<file path="src/rtl/tia_playfield_serializer_pkg.sv">
// Shared constants and helpers for the playfield serializer slice.
// Build option: TIA_PF_LEGACY_ORDER_EN selects the original TIA PF0/PF1/PF2
// bit ordering (uses legacy_bit_index below).
package tia_pf_pkg;

    // Bit positions inside the CTRL register; bits [7:2] are ignored.
    localparam int unsigned CTRL_REFLECT_BIT = 0;
    localparam int unsigned CTRL_SCORE_BIT   = 1;

    // Number of byte lanes needed to hold pf_bits playfield bits.
    function automatic int unsigned nlanes(input int unsigned pf_bits);
        return (pf_bits + 7) / 8;
    endfunction

    // Original TIA register ordering for a 20-bit playfield.
    // Returns the playfield bit written by wr_data[data_bit] of register
    // 'lane' (0 = PF0, 1 = PF1, 2 = PF2), or -1 when that data bit is dropped.
    //   PF0: wr_data[4..7] -> bits 0..3 (low nibble unused)
    //   PF1: wr_data[7..0] -> bits 4..11 (reversed)
    //   PF2: wr_data[0..7] -> bits 12..19
    function automatic int legacy_bit_index(input int unsigned lane,
                                            input int unsigned data_bit);
        int idx;
        idx = -1;
        case (lane)
            0:       if (data_bit >= 4) idx = int'(data_bit) - 4;
            1:       idx = 4 + (7 - int'(data_bit));
            2:       idx = 12 + int'(data_bit);
            default: idx = -1;
        endcase
        return idx;
    endfunction

endpackage

</file>
<file path="src/rtl/tia_playfield_serializer_bit_select.sv">
// Playfield bit selector: maps the bit counter of the visible line onto a
// stored playfield bit, mirroring the right half when reflect is set.
module tia_pf_bit_select
    import tia_pf_pkg::*;
#(
    parameter int unsigned PF_BITS = 20,
    parameter int unsigned BW      = $clog2(2 * PF_BITS)
) (
    input  logic [PF_BITS-1:0] bits,
    input  logic [BW-1:0]      b,
    input  logic               reflect,
    output logic               bit_val
);

    logic [BW-1:0] idx;

    // Translate line bit counter to storage index, then mux the stored bit.
    always_comb begin
        idx     = b;
        bit_val = 1'b0;
        if (b < BW'(PF_BITS)) begin
            idx = b;
        end else if (reflect) begin
            // PF_BITS-1-r with r = b-PF_BITS folds to 2*PF_BITS-1-b.
            idx = BW'(2 * PF_BITS - 1) - b;
        end else begin
            idx = b - BW'(PF_BITS);
        end
        for (int unsigned i = 0; i < PF_BITS; i++) begin
            if (idx == BW'(i)) bit_val = bits[i];
        end
    end

endmodule

</file>
<file path="src/rtl/tia_playfield_serializer.sv">
// Single-clock playfield serializer: horizontal counter, playfield byte
// lanes, CTRL register (REFLECT/SCORE) and the bit-boundary latch that
// drives pf / pf_right into the colour mixer.
// Build option: TIA_PF_LEGACY_ORDER_EN maps addresses 0/1/2 to the original
// TIA PF0/PF1/PF2 ordering (PF_BITS must be 20); otherwise lanes are linear.
module tia_playfield_serializer
    import tia_pf_pkg::*;
#(
    parameter  int unsigned PF_BITS      = 20,
    parameter  int unsigned CLKS_PER_BIT = 4,
    parameter  int unsigned HBLANK_CLKS  = 68,
    parameter  int unsigned LINE_CLKS    = 228,
    localparam int unsigned NLANES       = nlanes(PF_BITS),
    localparam int unsigned AW           = $clog2(NLANES + 1),
    localparam int unsigned HW           = $clog2(LINE_CLKS)
) (
    input  logic          clk,
    input  logic          rst,
    input  logic          wr_en,
    input  logic [AW-1:0] wr_addr,
    input  logic [7:0]    wr_data,
    output logic [HW-1:0] hpos,
    output logic          hblank,
    output logic          line_start,
    output logic          pf,
    output logic          pf_right
);

    localparam int unsigned BW  = $clog2(2 * PF_BITS);
    localparam int unsigned PHW = $clog2(CLKS_PER_BIT + 1);
    localparam int unsigned PIW = $clog2(PF_BITS);

    if (LINE_CLKS != HBLANK_CLKS + 2 * PF_BITS * CLKS_PER_BIT) begin : g_bad_line
        $error("LINE_CLKS must equal HBLANK_CLKS + 2*PF_BITS*CLKS_PER_BIT");
    end

`ifdef TIA_PF_LEGACY_ORDER_EN
    if (PF_BITS != 20) begin : g_bad_legacy
        $error("legacy TIA register ordering requires PF_BITS == 20");
    end
`endif

    // Registered, mutually aligned outputs.
    logic [HW-1:0]      hpos_q;
    logic               hblank_q;
    logic               line_start_q;
    logic               pf_q;
    logic               pf_right_q;

    // Position inside the visible area: phase within a bit, bit number.
    logic [PHW-1:0]     phase_q, phase_n;
    logic [BW-1:0]      bit_q, bit_n;
    logic [HW-1:0]      hpos_n;
    logic               active_n;
    logic               boundary_n;
    logic               right_n;

    // Register file.
    logic [PF_BITS-1:0] bits_q;
    logic [1:0]         ctrl_q;
    logic [PF_BITS-1:0] wmask;
    logic [PF_BITS-1:0] wdata;
    logic               ctrl_we;
    logic [31:0]        addr_ext;
    logic               sel_bit;

`ifdef TIA_PF_LEGACY_ORDER_EN
    int                 legacy_idx;
`endif

    assign addr_ext = 32'(wr_addr);

    // Next horizontal position and bit-boundary tracking for the next cycle.
    always_comb begin
        hpos_n     = (hpos_q == HW'(LINE_CLKS - 1)) ? '0 : hpos_q + 1'b1;
        active_n   = (hpos_n >= HW'(HBLANK_CLKS));
        phase_n    = phase_q;
        bit_n      = bit_q;
        boundary_n = 1'b0;
        if (hpos_n == HW'(HBLANK_CLKS)) begin
            phase_n    = '0;
            bit_n      = '0;
            boundary_n = 1'b1;
        end else if (!hblank_q) begin
            if (phase_q == PHW'(CLKS_PER_BIT - 1)) begin
                phase_n    = '0;
                bit_n      = bit_q + 1'b1;
                boundary_n = 1'b1;
            end else begin
                phase_n    = phase_q + 1'b1;
            end
        end
        right_n = (bit_n >= BW'(PF_BITS));
    end

    // Decode a register write into a per-bit playfield mask plus CTRL strobe.
    always_comb begin
        wmask   = '0;
        wdata   = '0;
        ctrl_we = wr_en && (addr_ext == NLANES);
`ifdef TIA_PF_LEGACY_ORDER_EN
        legacy_idx = -1;
        for (int unsigned k = 0; k < 3; k++) begin
            for (int unsigned i = 0; i < 8; i++) begin
                legacy_idx = legacy_bit_index(k, i);
                if (wr_en && (addr_ext == k) && (legacy_idx >= 0)) begin
                    wmask[PIW'(legacy_idx)] = 1'b1;
                    wdata[PIW'(legacy_idx)] = wr_data[i];
                end
            end
        end
`else
        for (int unsigned k = 0; k < NLANES; k++) begin
            for (int unsigned i = 0; i < 8; i++) begin
                // Bits past PF_BITS in the top lane are simply not stored.
                if (wr_en && (addr_ext == k) && (8 * k + i < PF_BITS)) begin
                    wmask[PIW'(8 * k + i)] = 1'b1;
                    wdata[PIW'(8 * k + i)] = wr_data[i];
                end
            end
        end
`endif
    end

    tia_pf_bit_select #(
        .PF_BITS (PF_BITS),
        .BW      (BW)
    ) u_bit_select (
        .bits    (bits_q),
        .b       (bit_n),
        .reflect (ctrl_q[CTRL_REFLECT_BIT]),
        .bit_val (sel_bit)
    );

    // Counter, registers and the boundary latch; the latch sees pre-write
    // register values because writes land on the same edge.
    always_ff @(posedge clk) begin
        if (rst) begin
            hpos_q       <= '0;
            hblank_q     <= 1'b1;
            line_start_q <= 1'b1;
            pf_q         <= 1'b0;
            pf_right_q   <= 1'b0;
            phase_q      <= '0;
            bit_q        <= '0;
            bits_q       <= '0;
            ctrl_q       <= '0;
        end else begin
            hpos_q       <= hpos_n;
            hblank_q     <= !active_n;
            line_start_q <= (hpos_n == '0);
            phase_q      <= phase_n;
            bit_q        <= bit_n;
            bits_q       <= (bits_q & ~wmask) | wdata;
            if (ctrl_we) begin
                ctrl_q[CTRL_REFLECT_BIT] <= wr_data[CTRL_REFLECT_BIT];
                ctrl_q[CTRL_SCORE_BIT]   <= wr_data[CTRL_SCORE_BIT];
            end
            if (!active_n) begin
                pf_q       <= 1'b0;
                pf_right_q <= 1'b0;
            end else if (boundary_n) begin
                pf_q       <= sel_bit;
                pf_right_q <= right_n && ctrl_q[CTRL_SCORE_BIT];
            end
        end
    end

    assign hpos       = hpos_q;
    assign hblank     = hblank_q;
    assign line_start = line_start_q;
    assign pf         = pf_q;
    assign pf_right   = pf_right_q;

endmodule
</file>
<file path="config.mk">
export PLATFORM = ihp-sg13g2
export DESIGN_NAME = tia_playfield_serializer
export DESIGN_NICKNAME = d
export VERILOG_FILES = /design/src/rtl/tia_playfield_serializer_pkg.sv /design/src/rtl/tia_playfield_serializer_bit_select.sv /design/src/rtl/tia_playfield_serializer.sv
export SDC_FILE = /design/constraint.sdc
export NUM_CORES = 1
export LEC_CHECK = 0
export BUFFER_PORTS_ARGS = -buffer_cell sg13g2_buf_2
export CORE_MARGIN = 22
export CORE_UTILIZATION = 54
export DETAILED_ROUTE_END_ITERATION = 7
export PLACE_DENSITY = 0.88
export SLEW_MARGIN = 20
export SYNTH_ARGS = -nofsm -noshare
export SYNTH_HDL_FRONTEND = slang
export SYNTH_SLANG_ARGS = --single-unit
</file>
<file path="constraint.sdc">
create_clock -name clk -period 1.9 [get_ports clk]
set_input_delay 0.095 -clock clk [delete_from_list [all_inputs] [get_ports clk]]
set_output_delay 0.095 -clock clk [all_outputs]
set_load 0.02 [all_outputs]
</file>
======== After elaboration in Yosys (flattened, before gate mapping) ========
Cells that the tools add are included.
W data, S select, Z words.
cells by class
  add/sub/neg operators ................... 5
  $lt $le $gt $ge ......................... 3
  eq/ne operators ......................... 25
  mux-type cells .......................... 53
  bitwise logic cells ..................... 4
  reductions and logical operators ........ 11
operator list
  cell                   count
  $eq A6 B4 Y1 const B   8
  $mux W1                46
  $logic_not A32 Y1      1
  $mux W6                5
  $eq A6 B3 Y1 const B   4
  $eq A6 B5 Y1 const B   4
  $and A20 B20 Y20       1
  $not A20 Y20           1
  $or A20 B20 Y20        1
  $eq A6 B2 Y1 const B   2
  $add A8 B1 Y8 const B  1
  $eq A8 B7 Y1 const B   1
  $eq A8 B8 Y1 const B   1
  $ge A8 B7 Y1 const B   1
  $logic_not A8 Y1       1
  $mux W8                1
  $add A6 B1 Y6 const B  1
  $eq A6 B1 Y1 const B   1
  $ge A6 B5 Y1 const B   1
  $logic_not A6 Y1       1
  $lt A6 B5 Y1 const B   1
  $sub A6 B5 Y6 const B  1
  $sub A6 B6 Y6 const A  1
  $logic_and A1 B1 Y1    5
  8 further kinds        10
word-level totals
  bits in registers ....................... 43
  output and inout port bits .............. 12
  word-level logic and storage cells ...... 110

======== Depth between registers and ports, before layout ========
Gate-level depths: netlist of the first run.
  depth after elaboration ................. 28
  depth in mapped cells ................... 10

======== Cells and area by module ========
Synthesis of the first run repeated with hierarchy kept, for this count alone.
unflattened totals
  cells, all modules ...................... 317
  area, all modules ....................... 4889.5 µm²
modules (own cells, without submodules)
  module                    instances  cells an instance  area an instance (µm²)
  tia_playfield_serializer  1          214                3697.7
  tia_pf_bit_select         1          103                1191.9

======== Worst setup path before layout of the first run ========
No wires, ideal clock.
  path kind ............................... register -> register
  start ................................... register phase_q[0]
  end ..................................... register pf_q, in the netlist pf
  library setup time ...................... 0.134 ns
  arrival time ............................ 1.663 ns
  slack ................................... 0.102 ns
  cell stages (with the launch flop) ...... 11
  buffers on the path ..................... 1
  clock period less this slack ............ 1.798 ns
  path through ............................ dfrbpq_1 -> nor2b_2 -> nand4_1 -> buf_4 -> a221oi_1 -> a21oi_2 -> or4_1 -> a22oi_1 -> nand3_1 -> a221oi_1 -> a221oi_1
on the way
  word-level cells in the longest chain between the ends .. 28
RTL lines
  what                                                   RTL line                                                                              RTL
  from (decl)                                            tia_playfield_serializer.sv:51                                                        logic [PHW-1:0] phase_q, phase_n;
  from (signal assigned)                                 tia_playfield_serializer.sv:152                                                       phase_q <= phase_n;
  $eq A3 B2 Y1 *                                         tia_playfield_serializer.sv:85                                                        if (phase_q == PHW'(CLKS_PER_BIT - 1)) begin
  $mux W6                                                tia_playfield_serializer.sv:85
  $mux W6                                                tia_playfield_serializer.sv:84                                                        end else if (!hblank_q) begin
  $mux W6                                                tia_playfield_serializer.sv:80                                                        if (hpos_n == HW'(HBLANK_CLKS)) begin
  $sub A6 B5 Y6 / $sub A6 B6 Y6 (equally long branches)  tia_playfield_serializer_bit_select.sv:27, tia_playfield_serializer_bit_select.sv:25
  $mux W6                                                tia_playfield_serializer_bit_select.sv:23                                             end else if (reflect) begin
  $mux W6                                                tia_playfield_serializer_bit_select.sv:21                                             if (b < BW'(PF_BITS)) begin
  $logic_not A6 Y1                                       tia_playfield_serializer_bit_select.sv:30                                             if (idx == BW'(i)) bit_val = bits[i];
  $mux W1 (20 in series)                                 tia_playfield_serializer_bit_select.sv:30
  to (signal assigned)                                   tia_playfield_serializer.sv:163                                                       pf_q <= sel_bit;
  to (decl)                                              tia_playfield_serializer.sv:47                                                        logic pf_q;
Mark *: on every way between the ends. The rest lies on a longest branch, timed or not.
A chain may end at the register's enable or synchronous reset.

======== Worst setup path after layout of the first run ========
  start ................................... register phase_q[1]
  end ..................................... register pf_q, in the netlist pf
The elaborated chain is that of the path after synthesis.

==> results of run 1 <==
## metal layers
| layer | GRT usage [%] | vias up | part of all wire (%) |
|---|---|---|---|
| Metal3 | 9.07 | 70 | 41 |
| Metal2 | 16.9 | 1194 | 55 |
| Metal4 | 0 | 0 | 4.0 |
| Metal5 | 0 | - | 0 |
| Metal1 | - | 1348 | - |
## worst paths after layout
kind / from / endpoint / slack (ps) / depth (start not counted)
worst max-delay path: phase_q[1] / pf / 90 / 10
worst min-delay path: wr_data[5] / bits_q[13] / 40 / 3
worst max register to register: phase_q[1] / pf / 90 / 10
worst min register to register: bits_q[1] / bits_q[1] / 300 / 2
## kinds of logic (layout without fill, tap and decap cells)
| family | after synthesis | count (layout) | share of synthesized area, % |
|---|---|---|---|
| XOR/XNOR | 13 | 13 | 3.78 |
| AND/OR/NAND/NOR | 167 | 167 | 29.4 |
| AO/OA/AOI/OAI | 76 | 76 | 15.3 |
| flip-flops | 43 | 43 | 42.2 |
| other | 1 | 43 | 0.145 |
| buffers and inverters | 22 | 79 | 4.72 |
| multiplexers | 12 | 12 | 4.47 |
## flip-flops by register name, summed over array words and instances (netlist names)
name / count
bits_q: 20
hpos: 8
bit_q: 6
phase_q: 3
ctrl_q: 2
hblank: 1
line_start: 1
pf: 1
pf_right: 1
## worst max-delay path, cell delays in order, from the launching register on
cell and delay [ps]:
dfrbpq_1 220, nor2b_2 150, nand4_1 170, a221oi_1 180
buf_2 150, nand2_2 110, mux2_1 190, a21oi_1 100
o21ai_1 160, nand3b_1 110, a221oi_1 140
## cell usage in the layout (no fill, tap or decap), drive strengths merged, types with 3 or more instances in the layout
master  netlist  routed
inv           7      12
o21ai        17      17
nor2         27      27
nand3b        5       5
nor2b        14      14
nand3         8       8
and4          3       3
nor4          3       3
a21o          6       6
a221oi        6       6
buf          15      67
nand2b       13      13
dfrbpq       43      43
or2           3       3
and2          7       7
mux2         12      12
and3          4       4
nand2        55      55
nand4         6       6
a21oi        38      38
nor3         15      15
a22oi         9       9
tiehi         1      43
xnor2        11      11
## stage by stage
stage	instances	worst slack [ps]	TNS, ps
2_1_floorplan	376	102	0
4_1_cts	428	35.2	0
3_3_place_gp	414	162	0
3_5_place_dp	414	36.4	0
6_report	433	86.7	0
5_1_grt	433	-1.85	-1.85
## report_power, final
part	internal, W	switching (W)	total (W)
Clock	0.000182	0.000207	0.000389
Combinational	0.0000282	0.0000500	0.0000783
Sequential	0.00124	0.0000114	0.00125
Total	0.00145	0.000269	0.00172
## layout make-up
cell class | instances | area, sq um | share of cell area [%]
clock buffer | 9 | 131 | 2.28
clock inverter | 5 | 27.2 | 0.474
inverter | 7 | 38.1 | 0.664
multi-input combinational | 268 | 2650 | 46.2
sequential | 43 | 2110 | 36.7
tie | 43 | 312 | 5.44
timing repair buffer | 58 | 472 | 8.22
## what timing repair did
item	4_1_cts	5_1_grt
endpoints found under the hold margin	0	0
setup buffers	0	5
endpoints found under the setup margin	0	1
gates resized for setup	0	2
==> impl_metrics.ini, run 1 <==
[logic_synthesis]
synth_cell_type_count = 35
yosysSeqAreaShare_pct = 42.2
synth_commonest_cells = nand2_1, dfrbpq_1, a21oi_1
synth-seq-cells = 43
synth_top_area_cell = dfrbpq_1
syn_avg_cell_area_sq_um = 15.0
synth.top_cell.area_share_pct = 42.2
postSynthCellCount = 334
synthTopCellsByArea = dfrbpq_1, nand2_1, a21oi_1, nor2_1, mux2_1
synth_area_sq_um = 5000
synthFlopType = dfrbpq_1
yosys.cell_count.top_type = nand2_1
ys_warn_count = 1

[route]
routedWlPerCell_microns = 20.8
wl_metal3_microns = 3730
antenna_left = 0
totalWireLength_microns = 8990
drt-metal2-wl_microns = 4910
drt-vias-per-instance = 6.03
drc = 0
dr_wl_metal4_microns = 361
drt_iter0_drc = 114
drt-pass1-iter-count = 4
dr_total_vias = 2612

[worst_hold_path]
hp-class = in -> reg

[power_and_ir_drop]
power_density_nw_per_um2 = 300
power_w = 0.00172
p_leak_nw = 229
vdd_drop_max_v = 0.00199

[timing]
final.period_utilization_pct = 95.4
setup_viol = 0
hold_violations = 0
period_needed_ps = 1810
drv_slew = 0
slew_headroom_pct = 85.9
worst_pin_slew_ps = 353
worst_clock_skew_ps = 5.53
fanout_violations = 0
whs_ps = 38.0
max_freq_mhz = 551

[global_routing]
grt_pass1_wl_microns = 14200
grt_max_degree = 9
antenna_found_initial = 0
grt_pass1_vias = 2463
grt_usage_pct = 6.24
grt-ovfl-total = 0

[critical_path]
end_kind = flip-flop
critPathRequiredTime_ps = 1980
critPathKind = reg -> reg
arrival_ps = 1900
start_kind = flip-flop
cp_max_fo = 7

[finish]
fill_cells = 487
num_antenna_cells = 0
area_delta_synth_final_pct = 14.9
post-route-util_pct = 63.3
final_layout_size_suffix_gt1_share_pct = 11.1
postLayoutCellArea_sq_um = 5740
final_nets = 443

[die]
core.rowCount = 25
io_pins = 25
core_area_sq_um = 9070
die_x_microns = 140
die_h_microns = 140
tap_cells = 0
die-area_sq_um = 19700
start_util_pct = 55.1

[clocking]
root_buffer = buf_4
numCtsBuffers = 9
htree_levels = 3
cts_tree = built
clkLatencyLatePin_ps = 230
cts.clk_slew.worst_paths_ps = 50
clockBufferDepth = 2
cts-hold-fix-buffers = 0
cts.sinks = 43

[place]
dpl_cell_area_sq_um = 5540
place.detailed.hpwl_microns = 7030
place_congestion = 0.498
io_buffers = 24

[status]
status = finished clean

[flow_run]
cap_violations = 0
Note: power is estimated with default switching activity, not from simulation.
==> run 2, diff against run 1 <==
--- a/config.mk
+++ b/config.mk
@@ -9,8 +9,11 @@
 export CORE_MARGIN = 22
 export CORE_UTILIZATION = 54
 export DETAILED_ROUTE_END_ITERATION = 7
+export MAX_ROUTING_LAYER = Metal4
 export PLACE_DENSITY = 0.88
+export RECOVER_POWER = 25
 export SLEW_MARGIN = 20
 export SYNTH_ARGS = -nofsm -noshare
 export SYNTH_HDL_FRONTEND = slang
+export SYNTH_HIERARCHICAL = 1
 export SYNTH_SLANG_ARGS = --single-unit
==> impl_metrics.ini, run 2 <==
[global_routing]
grt_max_degree = 9
grt_pass1_vias = 2633
grt_pass1_wl_microns = 15400
grt-ovfl-total = 0
grt_usage_pct = 9.70
antenna_found_initial = 0

[die]
io_pins = 25
die_h_microns = 139
tap_cells = 0
core_area_sq_um = 8620
die-area_sq_um = 19400
start_util_pct = 56.7
die_x_microns = 139
core.rowCount = 24

[logic_synthesis]
synth.top_cell.area_share_pct = 43.1
synth_commonest_cells = nand2_1, dfrbpq_1, a21oi_1
synthFlopType = dfrbpq_1
synth-seq-cells = 43
synth_area_sq_um = 4890
synthTopCellsByArea = dfrbpq_1, nand2_1, a21oi_1, o21ai_1, nor2_1
syn_avg_cell_area_sq_um = 15.4
synth_top_area_cell = dfrbpq_1
yosysSeqAreaShare_pct = 43.1
postSynthCellCount = 317
synth_cell_type_count = 39
yosys.cell_count.top_type = nand2_1
ys_warn_count = 4

[timing]
final.period_utilization_pct = 110
rsz0062_at_grt = yes
max_freq_mhz = 477
slew_headroom_pct = 86.0
period_needed_ps = 2100
setup_viol = 1
worst_pin_slew_ps = 351
drv_slew = 0
fin_tns_setup_ps = -195
fanout_violations = 0
hold_violations = 0
worst_slack_ps = -195
worst_clock_skew_ps = 4.60

[finish]
final_nets = 471
area_delta_synth_final_pct = 22.9
final_cell_mix = buf_1, nand2_1, tiehi
multi_input_comb_area_sq_um = 2510
fin_cells = 463
fill_cells = 421
largest-register = bits_q
largest_reg_flops = 20
num_antenna_cells = 0
seq_area_sq_um = 2110
final_layout_size_suffix_gt1_share_pct = 14.9
final_common_cell = buf_1

[power_and_ir_drop]
p_clk_share_pct = 23.4
sw_frac_of_total_pct = 16.1
combPwrFrac_pct = 5.0
p_int_w = 0.00147
p_leak_nw = 193
vdd_drop_max_v = 0.00544
switching_power_w = 0.000282
power_density_nw_per_um2 = 291
power_frac_seq_pct = 71.5

[flow_run]
cap_violations = 0

[critical_path]
r2r_start = hblank
critPathKind = reg -> reg
r2r_setup_slack_ps = -200
cp_num_buf_inv = 3
critical_path.cell_chain = nand3b_1 -> nor3_2 -> nand4_1 -> xor2_1 -> nor2_2 -> buf_2 -> nor2_1 -> buf_1 -> a221oi_1 -> buf_1 -> nor3_1 -> nor2_1 -> a21oi_2 -> a21oi_1 -> o21ai_1 -> a21oi_1
path_delay_family = simple AND/OR/NAND/NOR gates
arrival_ps = 2190
end_kind = flip-flop
cp_slowest_stage_delay_ps = 240
cp_max_fo = 6
crit_path_top_delay_cell = a221oi_1
critPathRequiredTime_ps = 2000
reg2reg_to = pf
ff2ff_path_depth = 16
start_kind = flip-flop

[route]
drc = 0
dr_total_vias = 2650
wl_metal3_microns = 3730
drt-metal2-wl_microns = 5400
antenna_left = 0
routedWlPerCell_microns = 21.1
drt_iter0_drc = 162
drt-vias-per-instance = 5.72
dr_wl_metal4_microns = 643
totalWireLength_microns = 9780
drt-pass1-iter-count = 4

[clocking]
root_buffer = buf_4
htree_levels = 3
clkLatencyLatePin_ps = 230
cts.clk_slew.worst_paths_ps = 50
cts.sinks = 43
cts_tree = built
cts-hold-fix-buffers = 0
numCtsBuffers = 9
clockBufferDepth = 2

[place]
dp.cells = 443
place_congestion = 0.658
place.detailed.hpwl_microns = 7300
io_buffers = 24

[status]
status = finished, violations left
violations = setup timing

[worst_hold_path]
hold_end = bits_q[15]
hp-class = in -> reg
whs_path_depth = 3
hp-start = wr_data[7]
run 2: cell types whose count changed after synthesis, sizes merged, moves of 4 or more:
cell | before | now
nand2b | 13 | 2
and2 | 7 | 14
nor2 | 27 | 34
o21ai | 17 | 24
a21o | 6 | 0
a21oi | 38 | 32
nor3 | 15 | 10
a221oi | 6 | 2
run 2: cells by family after synthesis:
kind of cell	after synthesis	share of synthesized area, %
XOR/XNOR	15	4.45
flip-flops	43	43.1
AO/OA/AOI/OAI	65	12.5
multiplexers	11	5.01
AND/OR/NAND/NOR	158	28.4
other	1	0.148
buffers and inverters	24	6.35
run 2: repair_timing:
action / 4_1_cts / 5_1_grt
pin swaps: 11 / 7
gates resized for setup: 10 / 6
setup endpoints to repair: 1 / 1
cloned: 0 / 0
setup buffers: 4 / 0
run 2: worst register-to-register path, stage by stage (launching register included):
cell and delay [ps]:
dfrbpq_1 180, nand3b_1 130, nor3_2 120, nand4_1 130, xor2_1 160, nor2_2 140, buf_2 140, nor2_1 90
buf_1 100, a221oi_1 240, buf_1 130, nor3_1 40, nor2_1 80, a21oi_2 50, a21oi_1 90, o21ai_1 70
a21oi_1 80
run 2: worst max-delay path by stage:
| stage | cells after the start | end | from | slack (ps) |
|---|---|---|---|---|
| after floorplan | 16 | pf | hpos[0] | -210 |
| after detailed placement | 15 | pf | hblank | -230 |
| after global routing | 16 | pf | hblank | -370 |
| final | 16 | pf | hblank | -200 |
| after CTS | 15 | pf | hblank | -120 |
| after global placement | 15 | pf | hblank | -140 |
run 2: metrics by stage:
step                total power (W)  hold slack, ps  cell area, sq um  setup WS [ps]  utilization (%)
finish                      0.00175            46.7              6010           -195             69.7
global route                0.00180            29.7              6010           -373             69.7
CTS                         0.00176            36.1              5980           -118             69.3
detailed placement          0.00135             280              5730           -230             66.5
global placement            0.00135             273              5730           -139             66.5
floorplan                   0.00132             201              5210           -207                -
run 2: power by group through the flow:
stage,Clock (W),Combinational [W],Sequential [W]
3_3_place_gp,0,0.0000821,0.00127
6_report,0.000410,0.0000880,0.00125
3_5_place_dp,0,0.0000852,0.00127
4_1_cts,0.000419,0.0000868,0.00125
5_1_grt,0.000454,0.0000982,0.00125
2_1_floorplan,0,0.0000524,0.00127
run 2: metal layers:
layer	GRT usage, %	vias up	part of all wire, %
Metal5	-	-	0
Metal4	0.0724	0	6.6
Metal3	10.0	115	38
Metal2	18.9	1167	55
Metal1	-	1368	-
run 2: cell type report:
type	count	area share, %
multi-input combinational	249	41.8
timing repair buffer	103	14.2
clock buffer	11	2.42
sequential	43	35.1
clock inverter	5	0.453
tie	43	5.19
inverter	9	0.815
==> run 3, diff against run 2 <==
--- a/config.mk
+++ b/config.mk
@@ -7,10 +7,11 @@
 export LEC_CHECK = 0
 export BUFFER_PORTS_ARGS = -buffer_cell sg13g2_buf_2
 export CORE_MARGIN = 22
-export CORE_UTILIZATION = 54
+export CORE_UTILIZATION = 55
+export CTS_BUF_LIST = sg13g2_buf_4 sg13g2_buf_8
 export DETAILED_ROUTE_END_ITERATION = 7
 export MAX_ROUTING_LAYER = Metal4
-export PLACE_DENSITY = 0.88
+export PLACE_DENSITY_LB_ADDON = 0.3
 export RECOVER_POWER = 25
 export SLEW_MARGIN = 20
 export SYNTH_ARGS = -nofsm -noshare
==> impl_metrics.ini, run 3 (synthesized netlist as in run 2, its figures left out) <==
[status]
status = finished, violations left
violations = setup timing

[critical_path]
start_kind = flip-flop
critPathRequiredTime_ps = 2010
cp_max_fo = 3
worstSetupStartpoint = hblank
r2r_setup_slack_ps = -140
arrival_ps = 2150
endpoint = pf
critPathKind = reg -> reg
end_kind = flip-flop
r2r_start = hblank
reg2reg_to = pf
ff2ff_path_depth = 15

[finish]
seq_area_sq_um = 2120
final_nets = 462
final_layout_size_suffix_gt1_share_pct = 15.4
largest_reg_flops = 20
num_antenna_cells = 0
fill_cells = 438
fin_cells = 454
final_common_cell = buf_1
largest-register = bits_q
multi_input_comb_area_sq_um = 2520
area_delta_synth_final_pct = 21.4
final_cell_mix = buf_1, nand2_1, tiehi

[timing]
period_needed_ps = 2040
drv_slew = 0
worst_clock_skew_ps = 7.61
slew_headroom_pct = 86.8
fanout_violations = 0
max_freq_mhz = 489
worst_slack_ps = -145
worst_pin_slew_ps = 330
setup_viol = 1
hold_violations = 0
rsz0062_at_grt = yes
final.period_utilization_pct = 108

[route]
drt-pass1-iter-count = 4
totalWireLength_microns = 9160
drt-vias-per-instance = 5.58
routedWlPerCell_microns = 20.2
dr_total_vias = 2534
drt_iter0_drc = 96
antenna_left = 0
drc = 0

[power_and_ir_drop]
sw_frac_of_total_pct = 16.2
combPwrFrac_pct = 5.0
vdd_drop_max_v = 0.00471
power_w = 0.00174
p_clk_share_pct = 23.2
power_density_nw_per_um2 = 293
p_leak_nw = 186
power_frac_seq_pct = 71.8
p_int_w = 0.00146
switching_power_w = 0.000282

[worst_hold_path]
whs_path_depth = 2
hp-class = in -> reg

[global_routing]
grt_max_degree = 9
antenna_found_initial = 0
grt-ovfl-total = 0
grt_usage_pct = 9.58
grt_pass1_vias = 2528
grt_pass1_wl_microns = 15100

[clocking]
root_buffer = buf_4
clkLatencyLatePin_ps = 230
numCtsBuffers = 9
cts.sinks = 43
cts_tree = built
cts-hold-fix-buffers = 0
clockBufferDepth = 2
cts.clk_slew.worst_paths_ps = 50
htree_levels = 3

[place]
place.detailed.hpwl_microns = 7240
dp.cells = 436
io_buffers = 24
place_congestion = 0.611

[die]
die-area_sq_um = 19100
core_area_sq_um = 8530
die_x_microns = 138
die_h_microns = 138
start_util_pct = 57.3
io_pins = 25
tap_cells = 0
core.rowCount = 24

[flow_run]
cap_violations = 0
run 3: cell count changes in the layout (fill, tap and decap cells not counted), sizes merged:
cell / change
buf: -11
inv: +2
run 3: layout make-up:
type | count | share of cell area [%]
clock inverter | 7 | 0.642
multi-input combinational | 249 | 42.4
clock buffer | 9 | 2.20
inverter | 9 | 0.825
sequential | 43 | 35.6
timing repair buffer | 94 | 13.0
tie | 43 | 5.26
run 3: timing repair:
| item | 4_1_cts | 5_1_grt |
|---|---|---|
| gates resized for setup | 7 | 9 |
| pin swaps | 5 | 1 |
| setup buffers | 2 | 0 |
| setup endpoints to repair | 1 | 1 |
run 3: per-stage QoR:
| stage | utilization, % | instance area (sq um) | setup slack, ps | setup TNS [ps] | hold WS [ps] |
|---|---|---|---|---|---|
| 6_report | 69.6 | 5940 | -145 | -145 | 18.6 |
| 5_1_grt | 69.6 | 5940 | -278 | -278 | 8.06 |
| 3_3_place_gp | 66.8 | 5700 | -129 | -129 | 264 |
| 4_1_cts | 69.1 | 5900 | -112 | -112 | 9.24 |
| 2_1_floorplan | - | 5210 | -207 | -207 | 201 |
| 3_5_place_dp | 66.8 | 5700 | -185 | -185 | 262 |
run 3: power groups by stage:
| stage | Combinational, W | Clock (W) | Sequential [W] |
|---|---|---|---|
| 2_1_floorplan | 0.0000524 | 0 | 0.00127 |
| 3_3_place_gp | 0.0000831 | 0 | 0.00127 |
| 3_5_place_dp | 0.0000852 | 0 | 0.00127 |
| 4_1_cts | 0.0000854 | 0.000417 | 0.00125 |
| 5_1_grt | 0.0000975 | 0.000453 | 0.00125 |
| 6_report | 0.0000866 | 0.000404 | 0.00125 |
run 3: how the worst min path moves through the flow:
stage	startpoint	endpoint	slack (ps)
2_1_floorplan	wr_data[0]	bits_q[0]	200
3_3_place_gp	rst	hpos[0]	260
3_5_place_dp	rst	hpos[0]	260
4_1_cts	rst	hpos[0]	9
5_1_grt	rst	hpos[0]	8
6_report	rst	hpos[0]	20
run 3: per-layer routing:
metal	share of wire [%]	vias up	wire, microns	global-route usage, %
Metal1	-	1350	-	-
Metal2	54	1118	4960	18.4
Metal3	42	66	3830	10.1
Metal4	4.1	0	373	0.0730
Metal5	0	-	0	-
run 3: critical path, cell delays in order (launching register included):
cell	delay, ps
dfrbpq_2	190
nand3b_1	140
nor3_2	110
buf_2	120
nand3_1	100
xor2_1	130
nor2_2	90
o21ai_1	120
nor2_2	110
buf_2	120
mux4_1	240
mux2_2	140
o21ai_1	130
a21oi_2	50
o21ai_1	50
a21oi_1	70
